$ cat config.mk
export PLATFORM = ihp-sg13g2
export DESIGN_NAME = lct_l1a_matcher
export DESIGN_NICKNAME = d
export VERILOG_FILES = /design/src/rtl/lct_l1a_matcher.sv
export SDC_FILE = /design/constraint.sdc
export NUM_CORES = 1
export LEC_CHECK = 0
export BUFFER_PORTS_ARGS = -buffer_cell sg13g2_buf_2
export CORE_MARGIN = 20
export CORE_UTILIZATION = 40
export CTS_CLUSTER_SIZE = 8
export DETAILED_ROUTE_END_ITERATION = 8
export PLACE_DENSITY = 0.63
export REMOVE_ABC_BUFFERS = 1
export SKIP_CTS_REPAIR_TIMING = 1
export SYNTH_ARGS = -nofsm -noshare
export SYNTH_HDL_FRONTEND = slang
export SYNTH_SLANG_ARGS = --single-unit
$ cat constraint.sdc
create_clock -name clk -period 16.2 [get_ports clk]
set_clock_uncertainty 0.05 [all_clocks]
set_input_delay 0 -clock clk [delete_from_list [all_inputs] [get_ports clk]]
set_output_delay 0 -clock clk [all_outputs]
set_load 0.02 [all_outputs]
$ cat src/rtl/lct_l1a_matcher.sv
// Matches each L1A against per-channel LCT history in a programmable look-back window; tracks ALCT/TMB DAV handshakes.
// Latency: l1a_out/l1a_match/nomatch/l1a_cnt one cycle after l1a; error pulses one cycle after the offending strobe.
// Backpressure: none, the input stream is consumed every cycle and nothing stalls.
module lct_l1a_matcher #(
    parameter int NCH   = 8,
    parameter int DEPTH = 32,
    parameter int CNT_W = 24,
    parameter int OUT_W = 4
) (
    input  logic             clk,
    input  logic             rst,
    input  logic             l1a,
    input  logic [NCH-1:0]   lct,
    input  logic             alct_dav,
    input  logic             tmb_dav,
    input  logic [4:0]       lct_l1a_dly,
    input  logic [2:0]       match_win,
    input  logic [NCH-1:0]   kill,
    output logic             l1a_out,
    output logic [NCH-1:0]   l1a_match,
    output logic [CNT_W-1:0] l1a_cnt,
    output logic             nomatch,
    output logic             alct_err,
    output logic             tmb_err,
    output logic [OUT_W-1:0] alct_pend,
    output logic [OUT_W-1:0] tmb_pend
);

    // hist_q[i][k-1] holds lct[i] as sampled k cycles ago
    logic [NCH-1:0][DEPTH-1:0] hist_q, hist_d;
    logic [DEPTH-1:0]          win_mask;
    logic [6:0]                win_lo, win_hi;
    logic [NCH-1:0]            take;

    logic             l1a_out_q,   l1a_out_d;
    logic [NCH-1:0]   l1a_match_q, l1a_match_d;
    logic             nomatch_q,   nomatch_d;
    logic [CNT_W-1:0] l1a_cnt_q,   l1a_cnt_d;
    logic             alct_err_q,  alct_err_d;
    logic             tmb_err_q,   tmb_err_d;
    logic [OUT_W-1:0] alct_pend_q, alct_pend_d;
    logic [OUT_W-1:0] tmb_pend_q,  tmb_pend_d;

    // Returns {err, next_pend}; simultaneous inc and dec cancel out
    function automatic logic [OUT_W:0] pend_step(input logic [OUT_W-1:0] pend,
                                                 input logic inc, input logic dec);
        logic [OUT_W-1:0] nxt;
        logic             err;
        nxt = pend;
        err = 1'b0;
        if (inc && !dec) begin
            if (&pend) err = 1'b1;
            else       nxt = pend + OUT_W'(1);
        end else if (dec && !inc) begin
            if (pend == '0) err = 1'b1;
            else            nxt = pend - OUT_W'(1);
        end
        return {err, nxt};
    endfunction

    // Window k = lo..hi; the upper clip to DEPTH falls out of k never exceeding DEPTH
    always_comb begin
        win_lo = (lct_l1a_dly == 5'd0) ? 7'd1 : {2'b00, lct_l1a_dly};
        win_hi = win_lo + {4'b0000, match_win};
        win_mask = '0;
        for (int k = 0; k < DEPTH; k++) begin
            win_mask[k] = (7'(k + 1) >= win_lo) && (7'(k + 1) <= win_hi);
        end
    end

    always_comb begin
        hist_d      = hist_q;
        l1a_match_d = '0;
        take        = '0;
        for (int i = 0; i < NCH; i++) begin
            take[i]        = l1a && !kill[i];
            l1a_match_d[i] = take[i] && (|(hist_q[i] & win_mask));
            // Consumed bits are cleared as they shift so an LCT serves one L1A only
            hist_d[i] = {hist_q[i][DEPTH-2:0] & ~(win_mask[DEPTH-2:0] & {(DEPTH-1){take[i]}}),
                         lct[i]};
        end
    end

    always_comb begin
        l1a_out_d = l1a;
        nomatch_d = l1a && (l1a_match_d == '0);
        l1a_cnt_d = l1a ? (l1a_cnt_q + CNT_W'(1)) : l1a_cnt_q;
        {alct_err_d, alct_pend_d} = pend_step(alct_pend_q, l1a_out_q, alct_dav);
        {tmb_err_d,  tmb_pend_d}  = pend_step(tmb_pend_q,  l1a_out_q, tmb_dav);
    end

    always_ff @(posedge clk or posedge rst) begin
        if (rst) begin
            hist_q      <= '0;
            l1a_out_q   <= 1'b0;
            l1a_match_q <= '0;
            nomatch_q   <= 1'b0;
            l1a_cnt_q   <= '0;
            alct_err_q  <= 1'b0;
            tmb_err_q   <= 1'b0;
            alct_pend_q <= '0;
            tmb_pend_q  <= '0;
        end else begin
            hist_q      <= hist_d;
            l1a_out_q   <= l1a_out_d;
            l1a_match_q <= l1a_match_d;
            nomatch_q   <= nomatch_d;
            l1a_cnt_q   <= l1a_cnt_d;
            alct_err_q  <= alct_err_d;
            tmb_err_q   <= tmb_err_d;
            alct_pend_q <= alct_pend_d;
            tmb_pend_q  <= tmb_pend_d;
        end
    end

    assign l1a_out   = l1a_out_q;
    assign l1a_match = l1a_match_q;
    assign nomatch   = nomatch_q;
    assign l1a_cnt   = l1a_cnt_q;
    assign alct_err  = alct_err_q;
    assign tmb_err   = tmb_err_q;
    assign alct_pend = alct_pend_q;
    assign tmb_pend  = tmb_pend_q;

endmodule

==> parameters.txt, run 1 <==
Parameter                              Value

Outcome
  Run status    finished with violations
  Failing checks    hold timing

Global routing
  GRT Overall Usage    10.3%
  Pin count of the biggest net entering global routing    9
  Initial antenna violation count    1
  Via count of the first global-routing pass    12835
  Global route total overflow    0
  First-pass GRT wire length    103000 µm

Placed design
  Setup WS pre-CTS    13.09 ns
  Input/output buffers    72
  Detail Placement HPWL    55700 µm
  GPL Wtd Cong    0.615
  Count of placed standard cells including taps    1787

STA
  Highest attainable clock frequency    0.340 GHz
  Setup violators final    0
  Total count of max-transition violations in the final report    0
  Fin crit share    18.1%
  Max-slew headroom    70.0%
  Pin slew with the least headroom to its limit    0.752 ns
  Unrepaired setup endpoints after global routing    false
  Min Clock Period, post-route    2.94 ns
  Final-report hold violation count    1
  Worst setup margin    13.26 ns
  Final hold slack    -0.00550 ns
  Post-Route Setup TNS    0 ns
  Max-fanout violation count    0

Route
  Drt wl/cell    38.3 µm
  DRC violation count after routing    0
  DR vias/cell    7.10
  Detailed Route Iter0 Violations    1225
  Number of nets still failing antenna checks after routing    0
  Via total after detailed routing    13184
  Total wire length    71100 µm
  Drt pass-1 iters    5

Floorplanning
  Effective utilization at floorplan    40.9%
  Standard-cell rows    67
  Tapcells inserted    0
  Full die area    0.0892 mm²
  Chip Width    299 µm
  Die extent in y    299 µm
  Boundary pin count    73
  CORE AREA    0.0654 mm²

Clock tree
  Number of sinks on the clock net    300
  Root buf cell    sg13g2_buf_8
  Maximum count of clock buffers along a single path    3
  CTS tree    built
  Num CTS Buffers    47
  Clock transition at the registers of the reported paths    0.03 ns
  Clock insertion delay at the later pin of the skew report    0.32 ns
  Number of levels in the clock H-tree    3

Pwr
  Total power draw    2020 µW
  P_leak    2.38 µW
  Max IR drop VDD    1050 µV
  Power per Cell Area    67.5 mW/mm²

Critical path
  Startpoint Class    input pin
  Cell-by-cell listing of the critical path    buf_2 > buf_1 > xor2_1 > buf_1 > nor2_1 > a221oi_1 > a21oi_1 > nand2b_1 > nand4_1 > nor4_1 > nand4_1 > o21ai_1 > nand3_1 > nor4_2
  Slack of the worst reg-to-reg path    14.09 ns
  Worst endpoint data arrival time    3.06 ns
  Worst stage delay on the critical path    0.58 ns
  Req. time, crit path    16.32 ns
  Critical path capture point type    flip-flop
  Slowest-stage cell, CP    sg13g2_a221oi_1
  Largest fanout of any net on the critical path    8
  Category of the critical setup timing path    in2reg

Synthesis
  Number of distinct library cells after synthesis    33
  Leading cell types by total area after synthesis    sg13g2_dfrbpq_1 55%, sg13g2_a21oi_1 10%, sg13g2_inv_1 5.6%
  Primary FF master, synth    sg13g2_dfrbpq_1
  Leading cell types by count after synthesis    303 x sg13g2_a21oi_1, 300 x sg13g2_dfrbpq_1, 273 x sg13g2_inv_1, 106 x sg13g2_nand2_1, 83 x sg13g2_a22oi_1
  Post-synth top area cell    sg13g2_dfrbpq_1
  Average cell area after synthesis    16.0 µm²
  Fraction of the yosys area taken by sequential cells    54.9%
  Cell area after synthesis    0.0268 mm²
  Post-synth top area share    54.9%
  Top-count cell post-synth    sg13g2_a21oi_1
  Total number of yosys warnings    1
  Number of synthesized register bits    300
  Post-Synthesis Cells    1668

Flow run
  Count of maximum capacitance violations    0

Cells and area
  Area taken by flip-flops and latches    0.0147 mm²
  Proportion of layout cells with a drive suffix above 1    7.06%
  Multi-input gate area    0.00940 mm²
  Final standard cell count with taps included and fillers excluded    1858
  Final net count    1884
  Area Overhead vs Synth    11.7%
  Filler cell count in the final layout    3887

Hold path
  Min-Delay Path Class    in2reg
## worst max-delay path, delay by kind of cell
family / cells / cell delay (ns)
xor gates and xnor gates: 1 / 0.29
and+or+nand+nor: 7 / 1.11
buffers and inverters: 3 / 0.42
AOI/OAI and AO/OA: 3 / 1.23
## layout by cell type (no fill, tap or decap), types with 20 or more instances in the layout
cell / count
sg13g2_nand3_1: 42
sg13g2_nand2_1: 106
sg13g2_a22oi_1: 83
sg13g2_nand4_1: 20
sg13g2_nand2b_1: 22
sg13g2_nor2b_1: 20
sg13g2_and2_1: 20
sg13g2_o21ai_1: 75
sg13g2_inv_1: 273
sg13g2_dfrbpq_1: 300
sg13g2_buf_16: 40
sg13g2_buf_1: 178
sg13g2_a221oi_1: 35
sg13g2_a21oi_1: 303
sg13g2_buf_2: 72
sg13g2_nor3_1: 30
sg13g2_nor2_1: 71
## report_power, final
part           switching [µW]  internal, µW  total [µW]
registers                46.6          1120        1170
clock network             217           399         618
logic                     157          77.4         234
## through the flow
step           cell area [µm²]  utilization [%]
2_1_floorplan            25600                -
5_1_grt                  29900             45.7
3_5_place_dp             27500             42.1
4_1_cts                  29600             45.2
6_report                 29900             45.7
3_3_place_gp             27500             42.1
## metal layers
metal	GRT usage, %	vias up	share of wire [%]	wire length [µm]
Metal3	16.4	680	45	31700
Metal2	24.6	6242	47	33300
Metal1	-	6222	-	-
Metal5	0.165	-	0.80	568
Metal4	0.865	40	7.8	5530
## worst paths after layout
| kind | from | to | depth (start not counted) |
|---|---|---|---|
| worst max-delay path | lct_l1a_dly[2] | nomatch | 14 |
| worst min-delay path | kill[1] | l1a_match[1] | 4 |
| worst max register to register | l1a_cnt[1] | l1a_cnt[23] | 11 |
| worst min register to register | hist_q[25] | hist_q[26] | 2 |
| max in group asynchronous | rst | l1a_cnt[4] | 10 |
| min in group asynchronous | rst | hist_q[216] | 3 |
## sequential cells by signal, summed over array words and instances, names as in the netlist
signal / cells
hist_q: 256
l1a_out: 1
tmb_pend: 4
alct_pend: 4
l1a_match: 8
tmb_err: 1
nomatch: 1
l1a_cnt: 24
alct_err: 1
## area by class of cell
class,count,area share (%)
antenna,2,0.0364
clock buffer,49,6.78
clock inverter,1,0.0364
inverter,273,4.97
multi-input combinational,964,31.5
sequential,300,49.2
timing repair buffer,269,7.55
## cell families (layout without fill, tap and decap cells)
group | count (synthesis) | in the layout | share of synthesized area [%]
AND/OR/NAND/NOR | 417 | 417 | 14.2
XOR/XNOR | 27 | 27 | 1.46
buffers and inverters | 404 | 592 | 9.95
multiplexers | 9 | 9 | 0.610
AO/OA/AOI/OAI | 511 | 511 | 18.8
other | 0 | 2 | 0
flip-flops | 300 | 300 | 54.9
(Power assumes the default switching activity.)
==> inputs of run 2 (changes only) <==
clock period = 3.05 ns   (was 16.2 ns; I/O delays follow)
==> run 2 against run 1 <==
Against the previous run: the flow now finishes without violations; flip-flop and latch count is the same; final cell count is 2.0% higher; total power grew to 5.3 times the previous value; utilization grew 0.45 points; via count up 1.9%; wire length is 0.24% higher; non-clock buffer count rose by 40; clock power rose to 5.3 times the previous value; global-route usage barely moved; clock-buffer cell count unchanged; cell area rose by 0.98%; largest cell class unchanged; highest routed layer unchanged.
==> parameters.txt, run 2 (synthesis results as in run 1) <==
Parameter                              Value

Floorplanning
  Full die area    0.0892 mm² (unchanged)
  Chip Width    299 µm (unchanged)
  CORE AREA    0.0654 mm² (unchanged)
  Boundary pin count    73 (unchanged)
  Effective utilization at floorplan    40.9% (unchanged)
  Die extent in y    299 µm (unchanged)
  Standard-cell rows    67 (unchanged)
  Tapcells inserted    0 (unchanged)

Cells and area
  Final net count    1924 (+2.1%)
  Area Overhead vs Synth    12.8%
  Max FFs per register    256 (unchanged)
  Commonest non-fill, non-tap cell in the layout    sg13g2_a21oi_1
  Filler cell count in the final layout    3847 (-1.0%)
  Design area    0.0302 mm² (+0.98%)
  Register with the most flip-flops    hist_q
  Layout Utilization    46.1% (+0.45 points)
  # diodes    0 (-2)
  Proportion of layout cells with a drive suffix above 1    7.33% (+0.27 points)
  Most frequent cells in the layout    303 x sg13g2_a21oi_1, 300 x sg13g2_dfrbpq_1, 273 x sg13g2_inv_1

Clock tree
  CTS tree    built
  Root buf cell    sg13g2_buf_8
  Number of levels in the clock H-tree    3 (unchanged)
  Num CTS Buffers    47 (unchanged)
  Clock transition at the registers of the reported paths    0.03 ns (about the same)
  Clock insertion delay at the later pin of the skew report    0.32 ns (about the same)
  Number of sinks on the clock net    300 (unchanged)
  Maximum count of clock buffers along a single path    3 (unchanged)

Global routing
  Pin count of the biggest net entering global routing    9 (unchanged)
  Via count of the first global-routing pass    12938 (+0.80%)
  Initial antenna violation count    0 (-1)
  GRT Overall Usage    10.3% (+0.017 points)
  First-pass GRT wire length    103000 µm (+0.60%)
  Global route total overflow    0 (unchanged)

Hold path
  Min-Delay Path Class    in2reg

Route
  Drt wl/cell    37.6 µm (-1.8%)
  Detailed Route Iter0 Violations    1346 (+9.9%)
  Via total after detailed routing    13434 (+1.9%)
  Metal3 WL post-DR    32100 µm (+1.3%)
  Metal2 wire length    33500 µm (+0.38%)
  DRC violation count after routing    0 (unchanged)
  DR vias/cell    7.09 (-0.15%)
  Routed length on Metal4    5480 µm (-0.90%)
  Drt pass-1 iters    7 (+2)
  Number of nets still failing antenna checks after routing    0 (unchanged)
  Total wire length    71300 µm (+0.24%)

Placed design
  Setup WS pre-CTS    0.340 ns (-12.75 ns)
  Standard cell area after detailed placement    0.0278 mm² (+1.1%)
  Detail Placement HPWL    56300 µm (+1.2%)
  GPL Wtd Cong    0.598 (-2.8%)
  Input/output buffers    72 (unchanged)

STA
  Min Clock Period, post-route    2.51 ns
  Fin crit share    82.2%
  Unrepaired setup endpoints after global routing    false
  Highest attainable clock frequency    0.399 GHz
  Total count of max-transition violations in the final report    0 (unchanged)
  Worst setup margin    0.544 ns (-12.72 ns)
  Final-report hold violation count    0 (-1)
  Setup violators final    0 (unchanged)
  Pin slew with the least headroom to its limit    0.698 ns (-0.0542 ns)
  Max-fanout violation count    0 (unchanged)
  Max-slew headroom    72.2% (+2.2 points)

Critical path
  Req. time, crit path    3.17 ns (-13.15 ns)
  Startpoint Class    input pin
  Category of the critical setup timing path    in2reg
  Critical path capture point type    flip-flop
  Worst endpoint data arrival time    2.63 ns (-0.43 ns)
  Largest fanout of any net on the critical path    7 (-1)

Pwr
  Max IR drop VDD    6170 µV (+490%)
  P_leak    2.36 µW (-0.52%)
  Power per Cell Area    355 mW/mm² (+430%)

Flow run
  Count of maximum capacitance violations    0 (unchanged)

Outcome
  Run status    finished, final reports clean
==> run 2: through the flow <==
step / total power, µW / hold slack (ns) / instances / setup TNS, ns
floorplan: 6920 / -0.0178 / 1537 / -680.18
global placement: 7430 / 0.0421 / 1827 / 0
detailed placement: 7450 / 0.0421 / 1827 / 0
CTS: 10700 / -0.310 / 1877 / 0
global route: 11000 / 0.00484 / 1896 / 0
finish: 10700 / 0.0120 / 1896 / 0
==> run 2: final timing paths <==
kind	slack (ns)	end	from	cells past startpoint
worst max-delay path	0.54	nomatch	lct_l1a_dly[4]	14
worst min-delay path	0.01	l1a_match[1]	kill[1]	4
worst max register to register	0.91	l1a_cnt[23]	l1a_cnt[2]	11
worst min register to register	0.21	hist_q[118]	hist_q[117]	2
max in group asynchronous	1.60	hist_q[146]	rst	7
min in group asynchronous	0.36	hist_q[219]	rst	3
==> run 2: critical path, cell delays in order <==
cell and delay [ns]:
sg13g2_buf_2 0.12, sg13g2_buf_1 0.15, sg13g2_or3_1 0.14, sg13g2_nand3_1 0.25
sg13g2_and3_1 0.23, sg13g2_buf_1 0.16, sg13g2_nor3_1 0.23, sg13g2_o21ai_1 0.41
sg13g2_a22oi_1 0.17, sg13g2_and4_1 0.19, sg13g2_nand4_1 0.16, sg13g2_nand2b_1 0.08
sg13g2_nand3_1 0.20, sg13g2_nor4_2 0.13
==> run 2: per-layer routing <==
metal	up-vias	GRT usage, %	part of all wire, %
Metal5	-	0	0.35
Metal2	6365	24.9	47
Metal4	29	0.605	7.7
Metal1	6307	-	-
Metal3	733	16.6	45
==> run 2: report_power, final <==
group / switching, µW / internal (µW) / total [µW]
logic: 836 / 423 / 1260
registers: 249 / 5940 / 6190
clock network: 1160 / 2120 / 3280
==> run 2: cell type report <==
class	count	area, µm²	area share (%)
Clock buffer	49	2030	6.72
Clock inverter	1	10.9	0.0361
Inverter	273	1490	4.92
Multi-Input combinational cell	964	9400	31.1
Sequential cell	300	14700	48.7
Timing Repair Buffer	309	2560	8.48
==> inputs of run 3 (changes only) <==
PLACE_DENSITY = 0.65   (was 0.63)
clock period = 2.2 ns   (was 3.05 ns; I/O delays follow)
==> run 3 against run 2 <==
Against the previous run: non-clock buffer count increased by 186; clock power increased by 39%; global-route usage increased by 0.26 points; wire length increased by 1.9%; sequential power increased by 38%; first-iteration DRC count decreased by 11%; sequential share of layout area decreased by 2.9 points; register-to-register slack got worse by 0.78 ns; flip-flop and latch count unchanged; combinational power increased by 55%; largest power group unchanged; highest routed layer unchanged.
==> parameters.txt, run 3 (synthesis results as in run 1) <==
Parameter                              Value

Floorplanning
  Die extent in y    299 µm (unchanged)
  Chip Width    299 µm (unchanged)
  Effective utilization at floorplan    40.9% (unchanged)
  Standard-cell rows    67 (unchanged)
  Boundary pin count    73 (unchanged)
  Tapcells inserted    0 (unchanged)
  CORE AREA    0.0654 mm² (unchanged)
  Full die area    0.0892 mm² (unchanged)

STA
  Max-slew headroom    81.7% (+9.5 points)
  Setup violators final    0 (unchanged)
  Final-report hold violation count    0 (unchanged)
  Highest attainable clock frequency    0.480 GHz
  Worst setup margin    0.117 ns (-0.427 ns)
  Fin crit share    94.7%
  Post-Route Setup TNS    0 ns (unchanged)
  Pin slew with the least headroom to its limit    0.459 ns (-0.239 ns)
  Min Clock Period, post-route    2.08 ns
  Max-fanout violation count    0 (unchanged)
  Unrepaired setup endpoints after global routing    true
  Total count of max-transition violations in the final report    0 (unchanged)

Clock tree
  Num CTS Buffers    47 (unchanged)
  Clock transition at the registers of the reported paths    0.03 ns (about the same)
  Root buf cell    sg13g2_buf_8
  Number of levels in the clock H-tree    3 (unchanged)
  CTS tree    built
  Clock insertion delay at the later pin of the skew report    0.32 ns (about the same)
  Maximum count of clock buffers along a single path    3 (unchanged)
  Number of sinks on the clock net    300 (unchanged)

Critical path
  Req. time, crit path    2.32 ns (-0.85 ns)
  Critical path capture point type    flip-flop
  Category of the critical setup timing path    in2reg
  Startpoint Class    input pin
  Buf+Inv Stages, Crit Path    2 (-1)
  Worst stage delay on the critical path    0.36 ns (-0.05 ns)
  Length in cells of the worst reg-to-reg path    11 (unchanged)
  Cell family with most CP delay    simple AND/OR/NAND/NOR gates
  Slowest-stage cell, CP    sg13g2_a221oi_1
  Slack of the worst reg-to-reg path    0.13 ns (-0.78 ns)
  Reg-to-reg startpoint    l1a_cnt[2]
  Cell-by-cell listing of the critical path    buf_2 > buf_1 > nand2b_1 > nor3_1 > a221oi_1 > nand2b_1 > and4_1 > nand4_1 > nor4_1 > nand4_1 > o21ai_1 > nand3_1 > nor4_2
  Worst endpoint data arrival time    2.20 ns (-0.43 ns)
  Largest fanout of any net on the critical path    8 (+1)
  Reg2reg end    l1a_cnt[23]

Global routing
  Initial antenna violation count    0 (unchanged)
  Global route total overflow    0 (unchanged)
  GRT Overall Usage    10.5% (+0.26 points)
  Pin count of the biggest net entering global routing    9 (unchanged)
  First-pass GRT wire length    106000 µm (+2.7%)
  Via count of the first global-routing pass    13596 (+5.1%)

Outcome
  Run status    finished, final reports clean

Route
  Detailed Route Iter0 Violations    1197 (-11%)
  Drt pass-1 iters    5 (-2)
  DRC violation count after routing    0 (unchanged)
  DR vias/cell    6.76 (-4.5%)
  Total wire length    72600 µm (+1.9%)
  Drt wl/cell    34.9 µm (-7.2%)
  Via total after detailed routing    14084 (+4.8%)
  Number of nets still failing antenna checks after routing    0 (unchanged)

Cells and area
  Max FFs per register    256 (unchanged)
  Most frequent cells in the layout    318 x sg13g2_buf_1, 303 x sg13g2_a21oi_1, 299 x sg13g2_dfrbpq_1
  Area Overhead vs Synth    19.8%
  # diodes    0 (unchanged)
  Register with the most flip-flops    hist_q
  Proportion of layout cells with a drive suffix above 1    10.8% (+3.4 points)
  Final net count    2110 (+9.7%)
  Commonest non-fill, non-tap cell in the layout    sg13g2_buf_1
  Filler cell count in the final layout    3778 (-1.8%)
  Layout Utilization    49.0% (+2.9 points)

Hold path
  Hold Startpoint    lct[5]
  End point of the most critical hold path    hist_q[160]
  Min-Delay Path Class    in2reg
  Count of cells along the worst hold path    2 (-2)

Placed design
  Input/output buffers    72 (unchanged)
  GPL Wtd Cong    0.587 (-1.8%)
  Setup WS pre-CTS    -0.266 ns (-0.605 ns)
  Detail Placement HPWL    58100 µm (+3.1%)

Pwr
  P_leak    2.28 µW (-3.6%)
  Power per Cell Area    470 mW/mm² (+32%)
  Max IR drop VDD    6970 µV (+13%)
  Total power draw    15100 µW (+41%)

Flow run
  Count of maximum capacitance violations    0 (unchanged)
[run 3: cell count changes in the layout (fill, tap and decap cells not counted), sizes merged]
| cell | previous run | this run |
|---|---|---|
| buf | 339 | 525 |
[run 3: worst max-delay path by stage]
stage / startpoint / end / slack [ns] / cells after the start
after floorplan: rst / alct_err / -3.12 / 1
after global placement: lct_l1a_dly[3] / nomatch / -0.26 / 15
after detailed placement: lct_l1a_dly[4] / nomatch / -0.27 / 15
after CTS: l1a_cnt[0] / l1a_cnt[23] / 0.07 / 11
after global routing: lct_l1a_dly[2] / nomatch / -0.002 / 15
final: lct_l1a_dly[3] / nomatch / 0.12 / 13
[run 3: report_power, final]
group	total [µW]	switching, µW	internal (µW)
Clock	4560	1620	2940
Sequential	8570	329	8240
Combinational	1950	1210	732
[run 3: per-layer routing]
layer | vias to the layer above | wire [µm] | global-route usage [%]
Metal5 | - | 260 | 0.0192
Metal4 | 31 | 5590 | 0.817
Metal3 | 701 | 32900 | 17.1
Metal2 | 6663 | 33900 | 25.1
Metal1 | 6689 | - | -
[run 3: cell type report]
cell class	count	area [µm²]	share of cell area, %
clock inverter	1	10.9	0.0340
multi-input combinational	964	9410	29.3
sequential	300	14700	45.8
timing repair buffer	495	4430	13.8
inverter	273	1490	4.64
clock buffer	49	2030	6.32
[run 3: metrics by stage]
step	hold slack (ns)	instances	cell area [µm²]
after floorplan	-0.0178	1537	25600
after global placement	0.0439	2006	29600
after detailed placement	0.0444	2006	29600
after CTS	-0.312	2056	31700
after global routing	0.0571	2082	32100
final	0.0912	2082	32100
